This run uses the IHP SG13G2 PDK with a modified .lib file. The gates' delay, capacitance and power values were changed, so the results differ from those of the original IHP SG13G2. The other PDK files (.lef, .gds, wire RC) are unchanged.

--- src/rtl/mem_port_arbiter.sv ---
// Single-port memory arbiter between instruction fetch and data access, with locked
// data sequences. Define ARB_STARVE_GUARD_EN to enable the fetch anti-starvation guard.
module mem_port_arbiter #(
  parameter int AW         = 8,
  parameter int DW         = 8,
  parameter int STARVE_MAX = 4
) (
  input  logic          clk,
  input  logic          rst,
  input  logic          if_req,
  input  logic [AW-1:0] if_addr,
  output logic          if_gnt,
  output logic          if_valid,
  output logic [DW-1:0] if_rdata,
  output logic          stall_if,
  input  logic          dm_req,
  input  logic          dm_we,
  input  logic          dm_lock,
  input  logic [AW-1:0] dm_addr,
  input  logic [DW-1:0] dm_wdata,
  output logic          dm_gnt,
  output logic          dm_valid,
  output logic [DW-1:0] dm_rdata,
  output logic          mem_en,
  output logic          mem_we,
  output logic [AW-1:0] mem_addr,
  output logic [DW-1:0] mem_wdata,
  input  logic [DW-1:0] mem_rdata
);

  typedef enum logic [1:0] {IDLE, IF_OWN, DM_OWN, DM_LOCKED} state_t;
  typedef enum logic [1:0] {RD_NONE, RD_IF, RD_DM} owner_t;

  state_t        state;
  owner_t        rd_owner_p1;
  logic [AW-1:0] addr_hold;
  logic [DW-1:0] wdata_hold;
  logic [DW-1:0] if_hold;
  logic [DW-1:0] dm_hold;
  logic          force_if;

`ifdef ARB_STARVE_GUARD_EN
  localparam int CW = $clog2(STARVE_MAX + 1);
  logic [CW-1:0] starve_cnt;

  assign force_if = if_req && (starve_cnt >= CW'(STARVE_MAX));

  // Locked data grants still count, so the guard fires as soon as the lock ends.
  always_ff @(posedge clk or posedge rst) begin
    if (rst)
      starve_cnt <= '0;
    else if (if_gnt || !if_req)
      starve_cnt <= '0;
    else if (dm_gnt && (starve_cnt < CW'(STARVE_MAX)))
      starve_cnt <= starve_cnt + 1'b1;
  end
`else
  logic unused_starve_cfg;
  assign unused_starve_cfg = ^STARVE_MAX;
  assign force_if = 1'b0;
`endif

  // Grant decision: zero latency, suppressed while reset is asserted.
  always_comb begin
    if_gnt = 1'b0;
    dm_gnt = 1'b0;
    if (!rst) begin
      if (state == DM_LOCKED) begin
        dm_gnt = dm_req;
        if_gnt = if_req & ~dm_req;
      end else if (force_if) begin
        if_gnt = 1'b1;
      end else if (dm_req) begin
        dm_gnt = 1'b1;
      end else begin
        if_gnt = if_req;
      end
    end
  end

  assign stall_if  = ~rst & if_req & ~if_gnt;
  assign mem_en    = if_gnt | dm_gnt;
  assign mem_we    = dm_gnt & dm_we;
  assign mem_addr  = dm_gnt ? dm_addr : (if_gnt ? if_addr : addr_hold);
  assign mem_wdata = dm_gnt ? dm_wdata : wdata_hold;

  // Read return stage: mem_rdata belongs to whoever was granted last cycle.
  assign if_valid = (rd_owner_p1 == RD_IF);
  assign dm_valid = (rd_owner_p1 == RD_DM);
  assign if_rdata = if_valid ? mem_rdata : if_hold;
  assign dm_rdata = dm_valid ? mem_rdata : dm_hold;

  always_ff @(posedge clk or posedge rst) begin
    if (rst) begin
      state       <= IDLE;
      rd_owner_p1 <= RD_NONE;
      addr_hold   <= '0;
      wdata_hold  <= '0;
      if_hold     <= '0;
      dm_hold     <= '0;
    end else begin
      if (dm_gnt)
        state <= dm_lock ? DM_LOCKED : DM_OWN;
      else if (if_gnt)
        state <= IF_OWN;
      else
        state <= IDLE;

      if (dm_gnt && !dm_we)
        rd_owner_p1 <= RD_DM;
      else if (if_gnt)
        rd_owner_p1 <= RD_IF;
      else
        rd_owner_p1 <= RD_NONE;

      if (mem_en)
        addr_hold <= mem_addr;
      if (dm_gnt)
        wdata_hold <= dm_wdata;
      if (if_valid)
        if_hold <= mem_rdata;
      if (dm_valid)
        dm_hold <= mem_rdata;
    end
  end

endmodule

--- config.mk ---
export PLATFORM = ihp-sg13g2
export DESIGN_NAME = mem_port_arbiter
export DESIGN_NICKNAME = d
export VERILOG_FILES = /design/src/rtl/mem_port_arbiter.sv
export SDC_FILE = /design/constraint.sdc
export NUM_CORES = 1
export LEC_CHECK = 0
export BUFFER_PORTS_ARGS = -buffer_cell sg13g2_buf_4
export CAP_MARGIN = 20
export CORE_MARGIN = 17
export CORE_UTILIZATION = 42
export CTS_BUF_LIST = sg13g2_buf_4 sg13g2_buf_8 sg13g2_buf_16
export DETAILED_ROUTE_END_ITERATION = 7
export LIB_FILES = /design/modified/sg13g2_stdcell_typ_1p20V_25C.lib
export PLACE_DENSITY = 0.74
export SLEW_MARGIN = 15
export SYNTH_ARGS = -nofsm -noshare
export SYNTH_HDL_FRONTEND = slang
export SYNTH_SLANG_ARGS = --single-unit
--- constraint.sdc ---
create_clock -name clk -period 0.8 [get_ports clk]
set_input_delay 0.08 -clock clk [delete_from_list [all_inputs] [get_ports clk]]
set_output_delay 0.08 -clock clk [all_outputs]
set_load 0.01 [all_outputs]
--- ihp-sg13g2_excerpts/config.mk ---
# Excerpt of ihp-sg13g2/config.mk
# A value set with ?= is a default, which the design's own settings replace.
export DONT_USE_CELLS += \
sg13g2_lgcp_1 \
sg13g2_sighold \
sg13g2_slgcp_1 \
sg13g2_dfrbp_2
export CORE_MARGIN ?= 17.5
export PLACE_DENSITY ?= 0.65
export MIN_ROUTING_LAYER    ?= Metal2
export MAX_ROUTING_LAYER    ?= Metal5
--- ihp-sg13g2_excerpts/tech.lef ---
# Excerpt of ihp-sg13g2/lef/sg13g2_tech.lef
LAYER Metal1
  TYPE ROUTING ;
  DIRECTION HORIZONTAL ;
  PITCH 0.42 ;
  WIDTH 0.16 ;
END Metal1
LAYER Metal2
  TYPE ROUTING ;
  DIRECTION VERTICAL ;
  PITCH 0.48 ;
  WIDTH 0.20 ;
END Metal2
LAYER Metal3
  TYPE ROUTING ;
  DIRECTION HORIZONTAL ;
  PITCH 0.42 ;
  WIDTH 0.20 ;
END Metal3
LAYER Metal4
  TYPE ROUTING ;
  DIRECTION VERTICAL ;
  PITCH 0.48 ;
  WIDTH 0.20 ;
END Metal4
LAYER Metal5
  TYPE ROUTING ;
  DIRECTION HORIZONTAL ;
  PITCH 0.42 ;
  WIDTH 0.20 ;
END Metal5
# Excerpt of ihp-sg13g2/lef/sg13g2_stdcell.lef
SITE CoreSite
  CLASS CORE ;
  SIZE 0.48 BY 3.78 ;
END CoreSite
--- ihp-sg13g2_excerpts/setRC.tcl ---
# Excerpt of ihp-sg13g2/setRC.tcl
# kohm/um and pF/um, for estimates until the routed wires are extracted.
set_layer_rc -layer Metal2 -resistance 2.53519E-03 -capacitance 1.69121E-04
set_layer_rc -layer Metal3 -resistance 1.54329E-03 -capacitance 1.82832E-04
set_layer_rc -layer Metal4 -resistance 6.31424E-04 -capacitance 1.66454E-04
set_layer_rc -layer Metal5 -resistance 6.84051E-04 -capacitance 8.57431E-05
set_wire_rc -signal -resistance 2.07259E-03 -capacitance 1.73072E-04
set_wire_rc -clock -resistance 2.48603E-03 -capacitance 1.44812E-04
--- ihp-sg13g2_excerpts/modified/cells.lib ---
/* modified .lib (not the original values) */
/* An excerpt, not the whole library; the values are the modified ones that the flow read. It holds,
   for a selection of cell families, the type with the most total area after synthesis of the first
   run. Some cells of the worst setup path after layout of the first run are included. Delay tables
   are given for some arcs of that path, cut to the rows and columns near its slews and loads. Of an
   arc's conditions, only those that set its delay on the path are kept. Further tables are
   examples, with their first few index points only. Other cells, attributes and tables are omitted.
   */
/* /design/modified/sg13g2_stdcell_typ_1p20V_25C.lib (modified) */
library (sg13g2_stdcell_typ_1p20V_25C) {
  delay_model : table_lookup;
  capacitive_load_unit (1,pf);
  leakage_power_unit : "1pW";
  time_unit : "1ns";
  voltage_unit : "1V";
  nom_voltage : 1.2;
  power_lut_template (POWER_7x7ds1) {
    variable_1 : input_transition_time;
    variable_2 : total_output_net_capacitance;
  }
  lu_table_template (TIMING_DELAY_7x7ds1) {
    variable_1 : input_net_transition;
    variable_2 : total_output_net_capacitance;
  }
  power_lut_template (passive_POWER_7x1ds1) {
    variable_1 : input_transition_time;
  }
  cell (sg13g2_a221oi_1) {
    area : 14.5152;
    cell_leakage_power : 67.8781;
    pin (Y) {
      direction : "output";
      function : "!((A1*A2)+(B1*B2)+C1)";
      timing () {
        related_pin : "A1";
        timing_sense : negative_unate;
        timing_type : combinational;
        cell_rise (TIMING_DELAY_7x7ds1) {
          index_1 ("0.0186, 0.0966");
          index_2 ("0.001, 0.0234");
          values ( \
            "0.10145, 0.291982", \
            "0.12838, 0.32091" \
          );
        }
      }
      internal_power () {
        related_pin : "C1";
        rise_power (POWER_7x7ds1) {
          index_1 ("0.0186, 0.0966");
          index_2 ("0.001, 0.0234, 0.039");
          values ( \
            "0.00443906, 0.00481125, 0.00481249", \
            "0.00426839, 0.00452659, 0.00456779" \
          );
        }
      }
    }
    pin (A1) {
      direction : "input";
      capacitance : 0.00311488;
    }
    pin (A2) {
      direction : "input";
      capacitance : 0.00315259;
    }
    pin (B1) {
      direction : "input";
      capacitance : 0.00307076;
    }
    pin (B2) {
      direction : "input";
      capacitance : 0.00317162;
    }
    pin (C1) {
      direction : "input";
      capacitance : 0.0029987;
    }
  }
  cell (sg13g2_and2_1) {
    area : 9.072;
    cell_leakage_power : 63.3006;
    pin (X) {
      direction : "output";
      function : "(A*B)";
      timing () {
        related_pin : "A";
        timing_sense : positive_unate;
        timing_type : combinational;
        cell_rise (TIMING_DELAY_7x7ds1) {
          index_1 ("0.0186, 0.0966, 0.174");
          index_2 ("0.001, 0.0234, 0.039");
          values ( \
            "0.0643086, 0.13103, 0.173421", \
            "0.0955326, 0.163198, 0.205516", \
            "0.116023, 0.184489, 0.227027" \
          );
        }
      }
    }
    pin (A) {
      direction : "input";
      capacitance : 0.00211032;
    }
    pin (B) {
      direction : "input";
      capacitance : 0.00210498;
    }
  }
  cell (sg13g2_buf_2) {
    area : 9.072;
    pin (X) {
      direction : "output";
      function : "A";
      timing () {
        related_pin : "A";
        timing_sense : positive_unate;
        timing_type : combinational;
        cell_fall (TIMING_DELAY_7x7ds1) {
          index_1 ("0.0186, 0.0966");
          index_2 ("0.001, 0.0468");
          values ( \
            "0.039681, 0.0796692", \
            "0.0632637, 0.104097" \
          );
        }
      }
    }
    pin (A) {
      direction : "input";
      capacitance : 0.00298596;
    }
  }
  cell (sg13g2_buf_4) {
    area : 14.5152;
    cell_leakage_power : 151.809;
    pin (X) {
      direction : "output";
      function : "A";
      timing () {
        related_pin : "A";
        timing_sense : positive_unate;
        timing_type : combinational;
        cell_rise (TIMING_DELAY_7x7ds1) {
          index_1 ("0.0186, 0.0966, 0.174");
          index_2 ("0.001, 0.0936");
          values ( \
            "0.0460608, 0.0952068", \
            "0.0731653, 0.12308", \
            "0.0923449, 0.143867" \
          );
        }
      }
    }
    pin (A) {
      direction : "input";
      capacitance : 0.00422045;
    }
  }
  cell (sg13g2_dfrbpq_1) {
    area : 48.9888;
    cell_leakage_power : 296.099;
    pin (Q) {
      direction : "output";
      function : "IQ";
      timing () {
        related_pin : "CLK";
        timing_sense : non_unate;
        timing_type : rising_edge;
        cell_fall (TIMING_DELAY_7x7ds1) {
          index_1 ("0.0186, 0.0966");
          index_2 ("0.001, 0.0234");
          values ( \
            "0.0971996, 0.131744", \
            "0.120893, 0.155517" \
          );
        }
      }
    }
    pin (CLK) {
      direction : "input";
      capacitance : 0.00276968;
      internal_power () {
        rise_power (passive_POWER_7x1ds1) {
          index_1 ("0.0186, 0.0966, 0.174");
          values ( \
            "0.0107154, 0.0103407, 0.0103663" \
          );
        }
      }
    }
    pin (D) {
      direction : "input";
      capacitance : 0.00141962;
    }
    pin (RESET_B) {
      direction : "input";
      capacitance : 0.00508666;
    }
    ff (IQ,IQN) {
      clear : "RESET_B'";
      clocked_on : "CLK";
      next_state : "D";
    }
  }
  cell (sg13g2_inv_1) {
    area : 5.4432;
    cell_leakage_power : 27.7214;
    pin (Y) {
      direction : "output";
      function : "!(A)";
      timing () {
        related_pin : "A";
        timing_sense : negative_unate;
        timing_type : combinational;
        cell_rise (TIMING_DELAY_7x7ds1) {
          index_1 ("0.0186, 0.0966, 0.174");
          index_2 ("0.001, 0.0234");
          values ( \
            "0.0201534, 0.083199", \
            "0.0390367, 0.124831", \
            "0.0484701, 0.157809" \
          );
        }
      }
    }
    pin (A) {
      direction : "input";
      capacitance : 0.00346961;
    }
  }
  cell (sg13g2_mux2_1) {
    area : 18.144;
    cell_leakage_power : 113.316;
    pin (X) {
      direction : "output";
      function : "(!S*A0)+(S*A1)";
      timing () {
        related_pin : "S";
        timing_sense : negative_unate;
        timing_type : combinational;
        when : "(A0 * !A1)";
        cell_rise (TIMING_DELAY_7x7ds1) {
          index_1 ("0.0186, 0.0966");
          index_2 ("0.001, 0.0234");
          values ( \
            "0.108628, 0.173716", \
            "0.139931, 0.205116" \
          );
        }
      }
      internal_power () {
        related_pin : "S";
        rise_power (POWER_7x7ds1) {
          index_1 ("0.0186, 0.0966");
          index_2 ("0.001, 0.0234, 0.039");
          values ( \
            "0.00862293, 0.0089845, 0.00901063", \
            "0.00853616, 0.00887939, 0.00893487" \
          );
        }
      }
    }
    pin (A0) {
      direction : "input";
      capacitance : 0.00236347;
    }
    pin (A1) {
      direction : "input";
      capacitance : 0.00245192;
    }
    pin (S) {
      direction : "input";
      capacitance : 0.00429276;
    }
  }
  cell (sg13g2_nand2_1) {
    area : 7.2576;
    cell_leakage_power : 38.9979;
    pin (Y) {
      direction : "output";
      function : "!(A*B)";
    }
    pin (A) {
      direction : "input";
      capacitance : 0.0032611;
    }
    pin (B) {
      direction : "input";
      capacitance : 0.00336528;
    }
  }
  cell (sg13g2_nand2b_1) {
    area : 9.072;
    pin (Y) {
      direction : "output";
      function : "!(!A_N*B)";
      timing () {
        related_pin : "A_N";
        timing_sense : positive_unate;
        timing_type : combinational;
        cell_fall (TIMING_DELAY_7x7ds1) {
          index_1 ("0.0186, 0.0966");
          index_2 ("0.001, 0.0234, 0.039");
          values ( \
            "0.0551323, 0.139644, 0.196033", \
            "0.0834751, 0.168509, 0.225034" \
          );
        }
      }
    }
    pin (A_N) {
      direction : "input";
      capacitance : 0.00253366;
    }
    pin (B) {
      direction : "input";
      capacitance : 0.00341867;
    }
  }
  cell (sg13g2_nor2_1) {
    area : 7.2576;
    cell_leakage_power : 43.9495;
    pin (Y) {
      direction : "output";
      function : "!(A+B)";
      timing () {
        related_pin : "A";
        timing_sense : negative_unate;
        timing_type : combinational;
        cell_rise (TIMING_DELAY_7x7ds1) {
          index_1 ("0.0186, 0.0966");
          index_2 ("0.001, 0.0234, 0.039");
          values ( \
            "0.04027, 0.166, 0.252188", \
            "0.0629862, 0.195878, 0.282356" \
          );
        }
      }
    }
    pin (A) {
      direction : "input";
      capacitance : 0.0035576;
    }
    pin (B) {
      direction : "input";
      capacitance : 0.0034153;
    }
  }
  cell (sg13g2_or2_1) {
    area : 9.072;
    cell_leakage_power : 60.8944;
    pin (X) {
      direction : "output";
      function : "(A+B)";
      timing () {
        related_pin : "A";
        timing_sense : positive_unate;
        timing_type : combinational;
        cell_rise (TIMING_DELAY_7x7ds1) {
          index_1 ("0.0186, 0.0966");
          index_2 ("0.001, 0.0234, 0.039");
          values ( \
            "0.0614397, 0.133352, 0.180694", \
            "0.101948, 0.174431, 0.22183" \
          );
        }
      }
    }
    pin (A) {
      direction : "input";
      capacitance : 0.00264156;
    }
    pin (B) {
      direction : "input";
      capacitance : 0.00245792;
    }
  }
}
# results with the modified .lib
# ---- Yosys cells after proc, flatten, opt, wreduce, memory -nomap -nowiden
# Cells that the tools add are included.
dict set report classes {
  add_sub_neg 0
  mul 0
  div_mod_pow 0
  order_cmp 0
  eq_ne 3
  shifts 0
  n_mux 15
  n_bitwise 8
  reduce_logical 2
}
# op count
set op_table {}
lappend op_table {{2-to-1 mux 8 bit} 5}
lappend op_table {{2-to-1 mux 1 bit} 8}
lappend op_table {{bitwise AND 1 bit} 4}
lappend op_table {{== test 2 bit (second input constant)} 2}
lappend op_table {{2-to-1 mux 2 bit} 2}
lappend op_table {{inverter 1 bit} 3}
lappend op_table {{== test 2 x 1 -> 1 bit (second input constant)} 1}
lappend op_table {{logical AND 1 bit} 1}
lappend op_table {{logical NOT 1 bit} 1}
lappend op_table {{OR 1 bit} 1}
dict set report word_totals {
  register_bits 36
  latchBits 0
  ram_bits 0
  romBits 0
  input_bits 38
  out_inout_bits 39
  word_cells 34
  mem_count 0
}

# ---- Longest topological paths before layout
# Gate-level depths: netlist of the first run.
dict set report logic_depth {
  depth_word 6
  depth_mapped 4
  ltp_nobuf 4
}

# ---- Worst setup path before layout of the first run
# No wires, ideal clock.
dict set report synth_timing {
  path_type {input port to output port}
  start {input rst}
  end {output mem_addr[1]}
  arrival_ns 0.508
  path_slack_ns 0.212
  stages 4
  path_buffers 2
  path_cell_list {buf_4 > or2_1 > buf_4 > a221oi_1}
}
dict set report synth_between {
  elab_chain_len 3
}
# element line_no
set synth_rtl {}
lappend synth_rtl {{start: declaration} 9} ;# input logic rst,
lappend synth_rtl {{2-to-1 mux 1 bit} 67} ;# if (!rst) begin
lappend synth_rtl {{2-to-1 mux 8 bit} 84} ;# assign mem_addr = dm_gnt ? dm_addr : (if_gnt ? if_addr : addr_hold);
lappend synth_rtl {{2-to-1 mux 8 bit (*)} 84}
lappend synth_rtl {{end: declaration} 26} ;# output logic [AW-1:0] mem_addr,
# Mark *: on every way between the ends. The rest lies on a longest branch, timed or not.

# ---- Worst setup path after layout of the first run
dict set report layout_timing {
  start {register rd_owner_p1[1]}
  end {output if_rdata[5]}
}
dict set report layout_between {
  elab_chain_len 2
}
# element line_no
set layout_rtl {}
lappend layout_rtl {{start: declaration} 35} ;# owner_t rd_owner_p1;
lappend layout_rtl {{start signal: assignment} 96} ;# rd_owner_p1 <= RD_NONE;
lappend layout_rtl {{start signal: assignment} 110} ;# rd_owner_p1 <= RD_DM;
lappend layout_rtl {{start signal: assignment} 112} ;# rd_owner_p1 <= RD_IF;
lappend layout_rtl {{== test 2 x 1 -> 1 bit} 88} ;# assign if_valid = (rd_owner_p1 == RD_IF);
lappend layout_rtl {{2-to-1 mux 8 bit} n/a}
lappend layout_rtl {{end: declaration} 14} ;# output logic [DW-1:0] if_rdata,
# Every way passes these cells.

# ---- Cells and area after synthesis of the first run, for the excerpt's cell types
# lib_cell count area_um2
set synth_cells_by_type {}
lappend synth_cells_by_type {dfrbpq_1 34 1665.6}
lappend synth_cells_by_type {mux2_1 24 435.5}
lappend synth_cells_by_type {a221oi_1 10 145.2}
lappend synth_cells_by_type {nor2_1 12 87.1}
lappend synth_cells_by_type {inv_1 10 54.4}
lappend synth_cells_by_type {nand2_1 6 43.5}
lappend synth_cells_by_type {buf_4 2 29.0}
lappend synth_cells_by_type {nand2b_1 2 18.1}
lappend synth_cells_by_type {and2_1 1 9.1}
lappend synth_cells_by_type {or2_1 1 9.1}
lappend synth_cells_by_type {{other types (8)} 18 192.1}
lappend synth_cells_by_type {total 120 2688.7}

# ---- Slew, load and delay along the final worst setup path of the first run
# Extracted parasitics: loads include the wires, and delays are computed at the effective capacitance, not at the whole load.
dict set report layout_path_start {
  path_type {flip-flop to output port}
  launch_clk_at_ns 0.1376
}
# lib_cell pins edges input_wire_delay_ns input_slew_ns output_load_pF arc_delay_ns
set layout_arcs {}
lappend layout_arcs {dfrbpq_1 {CLK -> Q} {rise -> fall} 0.0000 0.0254 0.0073 0.1089}
lappend layout_arcs {nand2b_1 {A_N -> Y} {fall -> fall} 0.0001 0.0198 0.0164 0.1138}
lappend layout_arcs {buf_2 {A -> X} {fall -> fall} 0.0002 0.0925 0.0433 0.0991}
lappend layout_arcs {mux2_1 {S -> X} {fall -> rise} 0.0007 0.0518 0.0117 0.1531}
lappend layout_arcs {buf_4 {A -> X} {rise -> rise} 0.0001 0.0585 0.0148 0.0672}
dict set report layout_path_end {
  arrival_ns 0.6810
  required_time_ns 0.7200
  path_slack_ns 0.0390
}

# results with the modified .lib
==> tab_implementation.tex, run 1 <==
\begin{tabular}{lr}
\hline
Metric & Value \\
\hline
\multicolumn{2}{l}{\textbf{Run status}} \\
\quad Result of the run & finished, final reports clean \\
\multicolumn{2}{l}{\textbf{Setup path}} \\
\quad Cells along the critical path & nand2b\_1 > buf\_2 > mux2\_1 > buf\_4 \\
\quad Type of element capturing the critical path & primary output \\
\quad Largest stage delay on the critical path & 0.15 ns \\
\quad Critical path buffers and inverters & 2 \\
\quad CP Launch Point & rd\_owner\_p1[1] \\
\quad Top fanout value on the critical path & 7 \\
\quad Kind of critical path & register to primary output \\
\quad Slowest library cell on the worst path & sg13g2\_mux2\_1 \\
\quad Number of logic stages on the critical path including buffering & 4 \\
\quad Critical path required time & 0.72 ns \\
\quad Arr. time, crit path & 0.68 ns \\
\quad Path depth of the worst reg2reg path & 3 \\
\quad Critical register-to-register path endpoint & if\_hold[5] \\
\quad End of the critical path & if\_rdata[5] \\
\quad Family of cells with the greatest summed delay on the critical path & buffers and inverters \\
\quad Worst Setup Start Kind & register \\
\quad Reg-to-reg critical path startpoint & rd\_owner\_p1[1] \\
\quad R2R Setup Slk & 0.24 ns \\
\multicolumn{2}{l}{\textbf{CTS}} \\
\quad TritonCTS clock tree & built \\
\quad CTS Buf Count & 9 \\
\quad Clk sinks & 34 \\
\quad Worst-path clk slew & 0.03 ns \\
\quad Clk buf depth & 2 \\
\quad Cell chosen for the clock root & sg13g2\_buf\_4 \\
\quad H-Tree Level Count & 3 \\
\quad Buffers inserted during post-CTS setup optimization & 0 \\
\quad Clock latency of the later-clocked register in the worst-skew pair & 0.14 ns \\
\multicolumn{2}{l}{\textbf{Die}} \\
\quad I/O pins & 77 \\
\quad Site row count & 20 \\
\quad Well Taps & 0 \\
\quad Initial standard-cell utilization of the core & 0.446 \\
\quad Die Wd & 114 um \\
\quad Height of the chip & 114 um \\
\quad Area enclosed by the die boundary & 13000 um\^{}2 \\
\quad Placeable core area & 6020 um\^{}2 \\
\multicolumn{2}{l}{\textbf{Routing}} \\
\quad DRC violation count after routing & 0 \\
\quad Count of nets left with antenna violations after detail routing & 0 \\
\quad Detailed-router iteration count before antenna repair & 4 \\
\quad Vias & 1183 \\
\quad Routed wl Metal4 & 26 um \\
\quad Wire length on Metal2 & 2.60 mm \\
\quad Routed wire per std cell & 25.8 um \\
\quad Vias/cell & 5.48 \\
\quad Wire length on Metal3 & 2.95 mm \\
\quad Final wirelength & 5.57 mm \\
\quad Number of violations reported at the end of detailed-routing iteration 0 & 34 \\
\multicolumn{2}{l}{\textbf{Job}} \\
\quad Max-cap violations & 0 \\
\multicolumn{2}{l}{\textbf{Synth}} \\
\quad Number of warnings reported in the yosys synthesis log & 1 \\
\quad Number of unique standard cell types used by synthesis & 18 \\
\quad Compound-gate portion of the synthesized area & 0.0782 \\
\quad Share of synthesized area spent on multiplexers & 0.162 \\
\quad Post-synth top area share & 0.619 \\
\quad Syn\_nets & 158 \\
\quad Syn Area/Cell & 22.4 um\^{}2 \\
\quad Xor-xnor portion of the synthesized cell area & 0 \\
\quad Proportion of synthesized chip area in sequential cells & 0.619 \\
\quad Area of the mapped netlist & 2690 um\^{}2 \\
\quad Cell type contributing the most total cell area after synthesis & sg13g2\_dfrbpq\_1 \\
\quad Largest cells by area after synthesis & sg13g2\_dfrbpq\_1 (62\%), sg13g2\_mux2\_1 (16\%), sg13g2\_a221oi\_1 (5.4\%), sg13g2\_nor2\_1 (3.2\%), sg13g2\_a22oi\_1 (2.4\%) \\
\quad Number of cells produced by synthesis & 120 \\
\quad Synthesized-area fraction occupied by and/or/nand/nor cells & 0.0925 \\
\quad Seq cells post-synth & 34 \\
\quad Largest family of logic cells by synthesized area & multiplexers \\
\multicolumn{2}{l}{\textbf{STA}} \\
\quad Max-fanout violation count & 0 \\
\quad Post-route fraction of the period consumed by the critical path & 0.951 \\
\quad Fin worst setup slack & 0.0390 ns \\
\quad Fin. max-slew vios & 0 \\
\quad Transition time at the pin with the least slew margin & 0.159 ns \\
\quad Post-Route Hold Slack & 0.0350 ns \\
\quad Layout Skew & 0.00169 ns \\
\quad Normalized max-slew margin & 0.937 \\
\quad Setup TNS & 0 ns \\
\quad Setup repair after global routing missed its margin & true \\
\quad Timing-limited maximum frequency & 1310 MHz \\
\quad Minimum period implied by the final worst setup slack & 0.761 ns \\
\quad Endpoints failing hold & 0 \\
\quad Final Setup Violations & 0 \\
\multicolumn{2}{l}{\textbf{Power and ir drop}} \\
\quad Tot Pwr & 4.14 mW \\
\quad Peak supply drop & 6580 uV \\
\quad Pwr per Cell Area & 1040 nW/um\^{}2 \\
\quad Leakage component of the power & 82.9 nW \\
\multicolumn{2}{l}{\textbf{Global routing}} \\
\quad Wire length of the first global-routing pass & 8.76 mm \\
\quad Overflow after GRT & 0 \\
\quad Overall track demand over capacity in global routing & 0.0630 \\
\quad Pin count of the biggest net entering global routing & 9 \\
\quad Number of global-route vias before repair & 1362 \\
\quad Antenna violations before repair & 0 \\
\multicolumn{2}{l}{\textbf{Cells and area}} \\
\quad Fin util & 0.663 \\
\quad Net count of the finished layout & 250 \\
\quad Final cell count without fillers & 216 \\
\quad Proportion of layout cells with a drive suffix above 1 & 0.440 \\
\quad Antenna Cells & 0 \\
\quad Storage cell area & 1670 um\^{}2 \\
\quad Filler Cells Inserted & 277 \\
\quad Post-synthesis to final-layout area growth & 48.6\% \\
\quad Most common cell after layout, fill and taps aside & sg13g2\_buf\_4 \\
\quad Final design area excluding fillers & 4000 um\^{}2 \\
\quad Commonest non-fill, non-tap cells in the layout & sg13g2\_buf\_4 (84), sg13g2\_dfrbpq\_1 (34), sg13g2\_mux2\_1 (24), sg13g2\_inv\_1 (15), sg13g2\_nor2\_1 (12) \\
\quad Multi-input gate area & 894 um\^{}2 \\
\multicolumn{2}{l}{\textbf{Placement}} \\
\quad Cell area after placement & 3830 um\^{}2 \\
\quad Half-perimeter wire length of the detailed placement result & 4.68 mm \\
\quad RD Place Congestion & 0.597 \\
\quad Placed instance count & 201 \\
\quad Buffers on Ports & 75 \\
\quad Worst setup slack before clock tree synthesis & 0.0533 ns \\
\multicolumn{2}{l}{\textbf{Min path}} \\
\quad Cells on Worst Hold Path & 2 \\
\quad Class of the tightest hold or removal check & input pin to register \\
\hline
\end{tabular}
repair_timing:
action / CTS / global route
resized for setup: 2 / 0
hold buffers: 0 / 0
pin swaps: 0 / 0
endpoints found under the setup margin: 10 / 12
cell families (layout without fill, tap and decap cells):
logic type	after synthesis	in the layout
DFF	34	34
and+or+nand+nor	30	30
muxes	24	24
AOI/OAI and AO/OA	16	16
buffers and inverters	16	112
synthesized netlist by cell type, drive strengths merged:
master,count
inv,11
nor2b,4
or2,1
buf,5
nor2,14
dfrbpq,34
nor3,1
nand2b,3
a221oi,10
mux2,24
nand2,6
and2,1
a22oi,6
state kept, by name (all words and copies together) (netlist names):
register and cells:
wdata_hold 8, dm_hold 8, addr_hold 8, rd_owner_p1 2
if_hold 8
worst min path at each step:
stage           from              to  slack [ns]
3_3_place_gp   dm_we  rd_owner_p1[1]        0.18
6_report       dm_we  rd_owner_p1[1]        0.04
3_5_place_dp   dm_we  rd_owner_p1[1]        0.18
4_1_cts        dm_we  rd_owner_p1[1]        0.03
2_1_floorplan  dm_we  rd_owner_p1[1]        0.12
5_1_grt        dm_we  rd_owner_p1[1]        0.02
metal layers:
metal   track usage  share of wire
Metal2        0.137           0.47
Metal5            0              0
Metal3        0.117           0.53
Metal4            0         0.0047
power by group:
group,total [mW],switching (mW),internal [mW]
logic,0.799,0.345,0.453
clock network,0.764,0.413,0.352
registers,2.58,0.0453,2.54
cell type report:
type,instances,share of cell area
Sequential cell,34,0.417
Clock inverter,6,0.00817
Inverter,11,0.0159
Timing Repair Buffer,86,0.302
Multi-Input combinational cell,70,0.224
Clock buffer,9,0.0327
Note: power is estimated with default switching activity, not from simulation.
==> run 2, diff against run 1 <==
- BUFFER_PORTS_ARGS: -buffer_cell sg13g2_buf_4 -> -buffer_cell sg13g2_buf_2
# results with the modified .lib
==> run 2 against run 1 <==
Net effect: clock power decreased by 0.9%; hold slack improved by 0.0037 ns; final cell count unchanged; via count increased by 1.6%; global-route usage decreased by 0.19 points; core utilization decreased by 6.2 points; fmax increased by 2.7%; worst setup slack improved by 0.020 ns; final area decreased by 9.4%; non-clock buffer count unchanged; sequential cell count unchanged.
==> tab_implementation.tex, run 2 (synthesized netlist as in run 1, its figures left out) <==
\begin{tabular}{lr}
\hline
Metric & Value \\
\hline
\multicolumn{2}{l}{\textbf{Run status}} \\
\quad Result of the run & finished, final reports clean \\
\multicolumn{2}{l}{\textbf{Routing}} \\
\quad Number of violations reported at the end of detailed-routing iteration 0 & 53 (+56\%) \\
\quad Final wirelength & 5.78 mm (+3.7\%) \\
\quad Count of nets left with antenna violations after detail routing & 0 (unchanged) \\
\quad Vias & 1202 (+1.6\%) \\
\quad Detailed-router iteration count before antenna repair & 4 (unchanged) \\
\quad Routed wire per std cell & 26.8 um (+3.7\%) \\
\quad Wire length on Metal3 & 2.81 mm (-4.6\%) \\
\quad Routed wl Metal4 & 47 um (+81\%) \\
\quad DRC violation count after routing & 0 (unchanged) \\
\quad Vias/cell & 5.56 (+1.6\%) \\
\quad Wire length on Metal2 & 2.92 mm (+12\%) \\
\multicolumn{2}{l}{\textbf{STA}} \\
\quad Transition time at the pin with the least slew margin & 0.139 ns (-0.0198 ns) \\
\quad Layout Skew & 0.00214 ns (+0.000452 ns) \\
\quad Post-route fraction of the period consumed by the critical path & 0.926 (-0.0251) \\
\quad Timing-limited maximum frequency & 1350 MHz (+2.7\%) \\
\quad Setup TNS & 0 ns (unchanged) \\
\quad Fin. max-slew vios & 0 (unchanged) \\
\quad Post-Route Hold Slack & 0.0387 ns (+0.00372 ns) \\
\quad Endpoints failing hold & 0 (unchanged) \\
\quad Normalized max-slew margin & 0.945 (+0.00790) \\
\quad Setup repair after global routing missed its margin & false \\
\quad Final Setup Violations & 0 (unchanged) \\
\quad Minimum period implied by the final worst setup slack & 0.741 ns (-0.0200 ns) \\
\quad Max-fanout violation count & 0 (unchanged) \\
\multicolumn{2}{l}{\textbf{Placement}} \\
\quad Buffers on Ports & 75 (unchanged) \\
\quad RD Place Congestion & 0.607 (+1.7\%) \\
\quad Half-perimeter wire length of the detailed placement result & 4.82 mm (+3.1\%) \\
\multicolumn{2}{l}{\textbf{CTS}} \\
\quad Clk buf depth & 2 (unchanged) \\
\quad TritonCTS clock tree & built \\
\quad Cell chosen for the clock root & sg13g2\_buf\_4 \\
\quad Worst-path clk slew & 0.02 ns (about the same) \\
\quad H-Tree Level Count & 3 (unchanged) \\
\quad Clk sinks & 34 (unchanged) \\
\quad CTS Buf Count & 9 (unchanged) \\
\quad Clock latency of the later-clocked register in the worst-skew pair & 0.13 ns (about the same) \\
\multicolumn{2}{l}{\textbf{Global routing}} \\
\quad Antenna violations before repair & 0 (unchanged) \\
\quad Number of global-route vias before repair & 1338 (-1.8\%) \\
\quad Pin count of the biggest net entering global routing & 9 (unchanged) \\
\quad Overflow after GRT & 0 (unchanged) \\
\quad Wire length of the first global-routing pass & 8.53 mm (-2.5\%) \\
\quad Overall track demand over capacity in global routing & 0.0611 (-0.00193) \\
\multicolumn{2}{l}{\textbf{Cells and area}} \\
\quad Fin util & 0.601 (-0.0620) \\
\quad Proportion of layout cells with a drive suffix above 1 & 0.454 (+0.0139) \\
\quad Filler Cells Inserted & 311 (+12\%) \\
\quad Net count of the finished layout & 250 (unchanged) \\
\quad Antenna Cells & 0 (unchanged) \\
\quad Post-synthesis to final-layout area growth & 34.7\% \\
\quad Commonest non-fill, non-tap cells in the layout & sg13g2\_buf\_2 (76), sg13g2\_dfrbpq\_1 (34), sg13g2\_mux2\_1 (24), sg13g2\_inv\_1 (15), sg13g2\_buf\_4 (13) \\
\quad Most common cell after layout, fill and taps aside & sg13g2\_buf\_2 \\
\multicolumn{2}{l}{\textbf{Power and ir drop}} \\
\quad Peak supply drop & 18600 uV (+180\%) \\
\quad Leakage component of the power & 89.1 nW (+7.5\%) \\
\quad Pwr per Cell Area & 1110 nW/um\^{}2 (+7.0\%) \\
\quad Tot Pwr & 4.02 mW (-3.0\%) \\
\multicolumn{2}{l}{\textbf{Die}} \\
\quad Die Wd & 114 um (unchanged) \\
\quad Site row count & 20 (unchanged) \\
\quad Area enclosed by the die boundary & 13000 um\^{}2 (unchanged) \\
\quad Height of the chip & 114 um (unchanged) \\
\quad Well Taps & 0 (unchanged) \\
\quad Initial standard-cell utilization of the core & 0.446 (unchanged) \\
\quad Placeable core area & 6020 um\^{}2 (unchanged) \\
\quad I/O pins & 77 (unchanged) \\
\multicolumn{2}{l}{\textbf{Setup path}} \\
\quad Arr. time, crit path & 0.66 ns (-0.02 ns) \\
\quad Critical path required time & 0.72 ns (about the same) \\
\quad Type of element capturing the critical path & primary output \\
\quad Kind of critical path & register to primary output \\
\quad Worst Setup Start Kind & register \\
\quad Path depth of the worst reg2reg path & 3 (unchanged) \\
\quad Top fanout value on the critical path & 7 (unchanged) \\
\multicolumn{2}{l}{\textbf{Min path}} \\
\quad Cells on Worst Hold Path & 2 (unchanged) \\
\quad Class of the tightest hold or removal check & input pin to register \\
\multicolumn{2}{l}{\textbf{Job}} \\
\quad Max-cap violations & 0 (unchanged) \\
\hline
\end{tabular}
## run 2: cell types whose count changed in the layout (fill, tap and decap cells not counted)
| cell | change |
|---|---|
| sg13g2_buf_2 | +72 |
| sg13g2_buf_4 | -71 |
| sg13g2_nand2b_1 | -2 |
| sg13g2_nand2b_2 | +2 |
| sg13g2_buf_1 | -1 |
## run 2: worst max-delay path, cell delays in order, from the launching register on
cell and delay, ns:
sg13g2_dfrbpq_1 0.12, sg13g2_nand2b_2 0.09, sg13g2_buf_2 0.09, sg13g2_mux2_1 0.17
sg13g2_buf_2 0.06
## run 2: area by class of cell
cell class / instances / area [um^2] / area share
sequential: 34 / 1670 / 0.460
multi-input combinational: 70 / 905 / 0.250
timing repair buffer: 86 / 824 / 0.227
clock buffer: 9 / 131 / 0.0361
inverter: 11 / 63.5 / 0.0175
clock inverter: 6 / 32.7 / 0.00902
## run 2: path summary, 6_finish.rpt
check | startpoint | to | slack (ns)
worst min-delay path | dm_we | rd_owner_p1[1] | 0.04
worst max-delay path | rd_owner_p1[1] | if_rdata[0] | 0.06
min in group asynchronous | rst | addr_hold[0] | 0.29
worst max register to register | rd_owner_p1[1] | if_hold[0] | 0.26
max in group asynchronous | rst | addr_hold[1] | 0.35
worst min register to register | addr_hold[3] | addr_hold[3] | 0.23
## run 2: per-stage QoR
stage | std cells | area (um^2) | setup WS (ns)
6_report | 216 | 3620 | 0.0591
3_5_place_dp | 201 | 3440 | 0.0643
5_1_grt | 216 | 3620 | 0.0123
2_1_floorplan | 120 | 2690 | 0.210
3_3_place_gp | 201 | 3440 | 0.0925
4_1_cts | 216 | 3610 | 0.0270
## run 2: power by group
part / internal (mW) / total (mW) / switching [mW]
Clock: 0.352 / 0.757 / 0.406
Sequential: 2.54 / 2.59 / 0.0521
Combinational: 0.332 / 0.674 / 0.342
## run 2: per-layer routing
layer   track usage  vias to the layer above  share of wire
Metal1            -                      632              -
Metal2        0.144                      556           0.51
Metal3        0.105                       14           0.49
Metal4            0                        0         0.0081
Metal5            0                        -              0
## run 2: what timing repair did
item	4_1_cts	5_1_grt
setup buffers	0	0
resized for setup	2	3
hold endpoints to repair	0	0
hold buffers	0	0
setup endpoints to repair	8	6
==> run 3, diff against run 2 <==
--- a/config.mk
+++ b/config.mk
@@ -7,2 +7,3 @@
 export LEC_CHECK = 0
+export ABC_CLOCK_PERIOD_IN_PS = 800
 export BUFFER_PORTS_ARGS = -buffer_cell sg13g2_buf_2
@@ -15,2 +16,3 @@
 export PLACE_DENSITY = 0.74
+export RECOVER_POWER = 25
 export SLEW_MARGIN = 15
==> constraint.sdc (replaced) <==
create_clock -name clk -period 0.8 [get_ports clk]
set_input_delay 0.16 -clock clk [delete_from_list [all_inputs] [get_ports clk]]
set_output_delay 0.16 -clock clk [all_outputs]
set_load 0.01 [all_outputs]
# results with the modified .lib
==> run 3 against run 2 <==
Net effect: wire length is 14% higher; critical path depth is 2 higher; clock power hardly changed; critical endpoint is now mem_addr[4].
==> tab_implementation.tex, run 3 (synthesized netlist as in run 1, its figures left out) <==
\begin{tabular}{lr}
\hline
Metric & Value \\
\hline
\multicolumn{2}{l}{\textbf{Power and ir drop}} \\
\quad Leakage component of the power & 78.3 nW (-12\%) \\
\quad Tot Pwr & 4.14 mW (+2.9\%) \\
\quad Peak supply drop & 6940 uV (-63\%) \\
\quad Pwr per Cell Area & 1020 nW/um\^{}2 (-7.9\%) \\
\multicolumn{2}{l}{\textbf{Global routing}} \\
\quad Metal2 track utilization from global routing & 0.162 (+0.0178) \\
\quad Antenna violations before repair & 0 (unchanged) \\
\quad Metal4 usage & 0 (unchanged) \\
\quad Overall track demand over capacity in global routing & 0.0673 (+0.00628) \\
\quad Metal3 track demand over resource in global routing & 0.113 (+0.00850) \\
\quad Overflow after GRT & 0 (unchanged) \\
\quad Number of global-route vias before repair & 1433 (+7.1\%) \\
\quad Pin count of the biggest net entering global routing & 9 (unchanged) \\
\quad GRT Max-Usage Layer & Metal2 \\
\quad Wire length of the first global-routing pass & 9.44 mm (+11\%) \\
\multicolumn{2}{l}{\textbf{CTS}} \\
\quad TritonCTS clock tree & built \\
\quad Worst-path clk slew & 0.02 ns (about the same) \\
\quad H-Tree Level Count & 3 (unchanged) \\
\quad Clk sinks & 34 (unchanged) \\
\quad Cell chosen for the clock root & sg13g2\_buf\_4 \\
\quad Clk buf depth & 2 (unchanged) \\
\quad Clock latency of the later-clocked register in the worst-skew pair & 0.13 ns (about the same) \\
\quad Total of hold buffers inserted after clock tree synthesis & 0 (unchanged) \\
\quad CTS Buf Count & 9 (unchanged) \\
\multicolumn{2}{l}{\textbf{Routing}} \\
\quad Wire length on Metal3 & 3.07 mm (+9.1\%) \\
\quad Wire length on Metal2 & 3.25 mm (+11\%) \\
\quad Vias/cell & 5.32 (-4.5\%) \\
\quad Routed wl Metal4 & 274 um (+480\%) \\
\quad Final wirelength & 6.59 mm (+14\%) \\
\quad Vias & 1393 (+16\%) \\
\quad Routed wire per std cell & 25.2 um (-5.9\%) \\
\quad Count of nets left with antenna violations after detail routing & 0 (unchanged) \\
\quad Detailed-router iteration count before antenna repair & 4 (unchanged) \\
\quad DRC violation count after routing & 0 (unchanged) \\
\quad Number of violations reported at the end of detailed-routing iteration 0 & 58 (+9.4\%) \\
\multicolumn{2}{l}{\textbf{Run status}} \\
\quad Result of the run & finished, final reports clean \\
\multicolumn{2}{l}{\textbf{Setup path}} \\
\quad Worst Setup Start Kind & input pin \\
\quad Top fanout value on the critical path & 7 (unchanged) \\
\quad Path depth of the worst reg2reg path & 10 (+7) \\
\quad Arr. time, crit path & 0.63 ns (-0.03 ns) \\
\quad Critical path required time & 0.64 ns (-0.08 ns) \\
\quad Reg-to-reg critical path startpoint & rd\_owner\_p1[0] \\
\quad CP Launch Point & dm\_req \\
\quad Critical register-to-register path endpoint & dm\_hold[4] \\
\quad End of the critical path & mem\_addr[4] \\
\quad Type of element capturing the critical path & primary output \\
\quad R2R Setup Slk & 0.04 ns (-0.22 ns) \\
\quad Kind of critical path & input pin to primary output \\
\multicolumn{2}{l}{\textbf{Placement}} \\
\quad Buffers on Ports & 75 (unchanged) \\
\quad Cell area after placement & 3530 um\^{}2 (+2.7\%) \\
\quad RD Place Congestion & 0.609 (+0.33\%) \\
\quad Half-perimeter wire length of the detailed placement result & 5.05 mm (+4.6\%) \\
\quad Worst setup slack before clock tree synthesis & -0.0204 ns (-0.0847 ns) \\
\multicolumn{2}{l}{\textbf{STA}} \\
\quad Transition time at the pin with the least slew margin & 0.144 ns (+0.00509 ns) \\
\quad Normalized max-slew margin & 0.943 (-0.00203) \\
\quad Max-fanout violation count & 0 (unchanged) \\
\quad Setup repair after global routing missed its margin & true \\
\quad Layout Skew & 0.00267 ns (+0.000531 ns) \\
\quad Post-route fraction of the period consumed by the critical path & 0.993 (+0.0665) \\
\quad Fin. max-slew vios & 0 (unchanged) \\
\quad Minimum period implied by the final worst setup slack & 0.794 ns (+0.0532 ns) \\
\quad Final Setup Violations & 0 (unchanged) \\
\quad Endpoints failing hold & 0 (unchanged) \\
\quad Fin worst setup slack & 0.00586 ns (-0.0532 ns) \\
\quad Timing-limited maximum frequency & 1260 MHz (-6.7\%) \\
\multicolumn{2}{l}{\textbf{Cells and area}} \\
\quad Post-synthesis to final-layout area growth & 50.5\% \\
\quad Proportion of layout cells with a drive suffix above 1 & 0.401 (-0.0529) \\
\quad Commonest non-fill, non-tap cells in the layout & sg13g2\_buf\_2 (80), sg13g2\_buf\_1 (45), sg13g2\_dfrbpq\_1 (32), sg13g2\_mux2\_1 (24), sg13g2\_inv\_1 (15) \\
\quad Final design area excluding fillers & 4050 um\^{}2 (+12\%) \\
\quad Antenna Cells & 0 (unchanged) \\
\quad Most common cell after layout, fill and taps aside & sg13g2\_buf\_2 \\
\quad Net count of the finished layout & 296 (+18\%) \\
\multicolumn{2}{l}{\textbf{Job}} \\
\quad Max-cap violations & 0 (unchanged) \\
\multicolumn{2}{l}{\textbf{Die}} \\
\quad Area enclosed by the die boundary & 13000 um\^{}2 (unchanged) \\
\quad Site row count & 20 (unchanged) \\
\quad Well Taps & 0 (unchanged) \\
\quad I/O pins & 77 (unchanged) \\
\quad Initial standard-cell utilization of the core & 0.446 (unchanged) \\
\quad Die Wd & 114 um (unchanged) \\
\quad Placeable core area & 6020 um\^{}2 (unchanged) \\
\quad Height of the chip & 114 um (unchanged) \\
\multicolumn{2}{l}{\textbf{Min path}} \\
\quad Class of the tightest hold or removal check & input pin to register \\
\hline
\end{tabular}
run 3: cell count changes in the layout (fill, tap and decap cells not counted):
cell             delta
sg13g2_buf_1       +41
sg13g2_buf_16       +2
sg13g2_buf_2        +4
sg13g2_buf_4        -2
sg13g2_buf_8        +1
sg13g2_dfrbpq_1     -2
sg13g2_dfrbpq_2     +2
sg13g2_inv_2        -1
sg13g2_inv_4        +1
sg13g2_nand2b_1     +1
sg13g2_nand2b_2     -1
sg13g2_nor2b_1      -1
sg13g2_nor2b_2      +1
run 3: worst min path at each step:
stage	startpoint	end	slack [ns]	depth (start not counted)
after global placement	dm_hold[5]	dm_hold[5]	0.22	1
final	dm_we	rd_owner_p1[1]	0.12	2
after floorplan	dm_we	rd_owner_p1[1]	0.20	1
after detailed placement	dm_hold[5]	dm_hold[5]	0.22	1
after global routing	dm_we	rd_owner_p1[1]	0.11	2
after CTS	dm_we	rd_owner_p1[1]	0.11	2
run 3: worst max-delay path: stages:
cell             delay [ns]
sg13g2_buf_8           0.03
sg13g2_nor2_2          0.03
sg13g2_or2_1           0.12
sg13g2_buf_4           0.06
sg13g2_a221oi_1        0.15
sg13g2_buf_2           0.08
run 3: layer usage:
metal   vias up  part of all wire
Metal1      732                 -
Metal2      607              0.49
Metal3       54              0.47
Metal4        0             0.042
Metal5        -                 0
run 3: per-stage QoR:
stage	hold WS (ns)	setup TNS, ns	instances	utilization
6_report	0.121	0	262	0.672
5_1_grt	0.111	-0.161	262	0.672
4_1_cts	0.115	-0.00167	237	0.630
3_5_place_dp	0.224	-0.0674	217	0.586
3_3_place_gp	0.223	0	217	0.586
2_1_floorplan	0.202	0	120	-
run 3: power breakdown:
part	total, mW	switching (mW)	internal [mW]
combinational	0.792	0.389	0.404
sequential	2.59	0.0511	2.54
clock	0.757	0.405	0.352
total	4.14	0.845	3.29
run 3: repair_timing:
item | CTS | global route
pin swaps | 5 | 8
setup endpoints to repair | 18 | 28
resized for setup | 8 | 15
setup buffers | 5 | 25
run 3: layout make-up:
type                       count  area (um^2)
timing repair buffer         132         1240
inverter                      11         67.1
fill                         293         1980
clock buffer                   9          131
multi-input combinational     70          904
sequential                    34         1670
clock inverter                 6         32.7
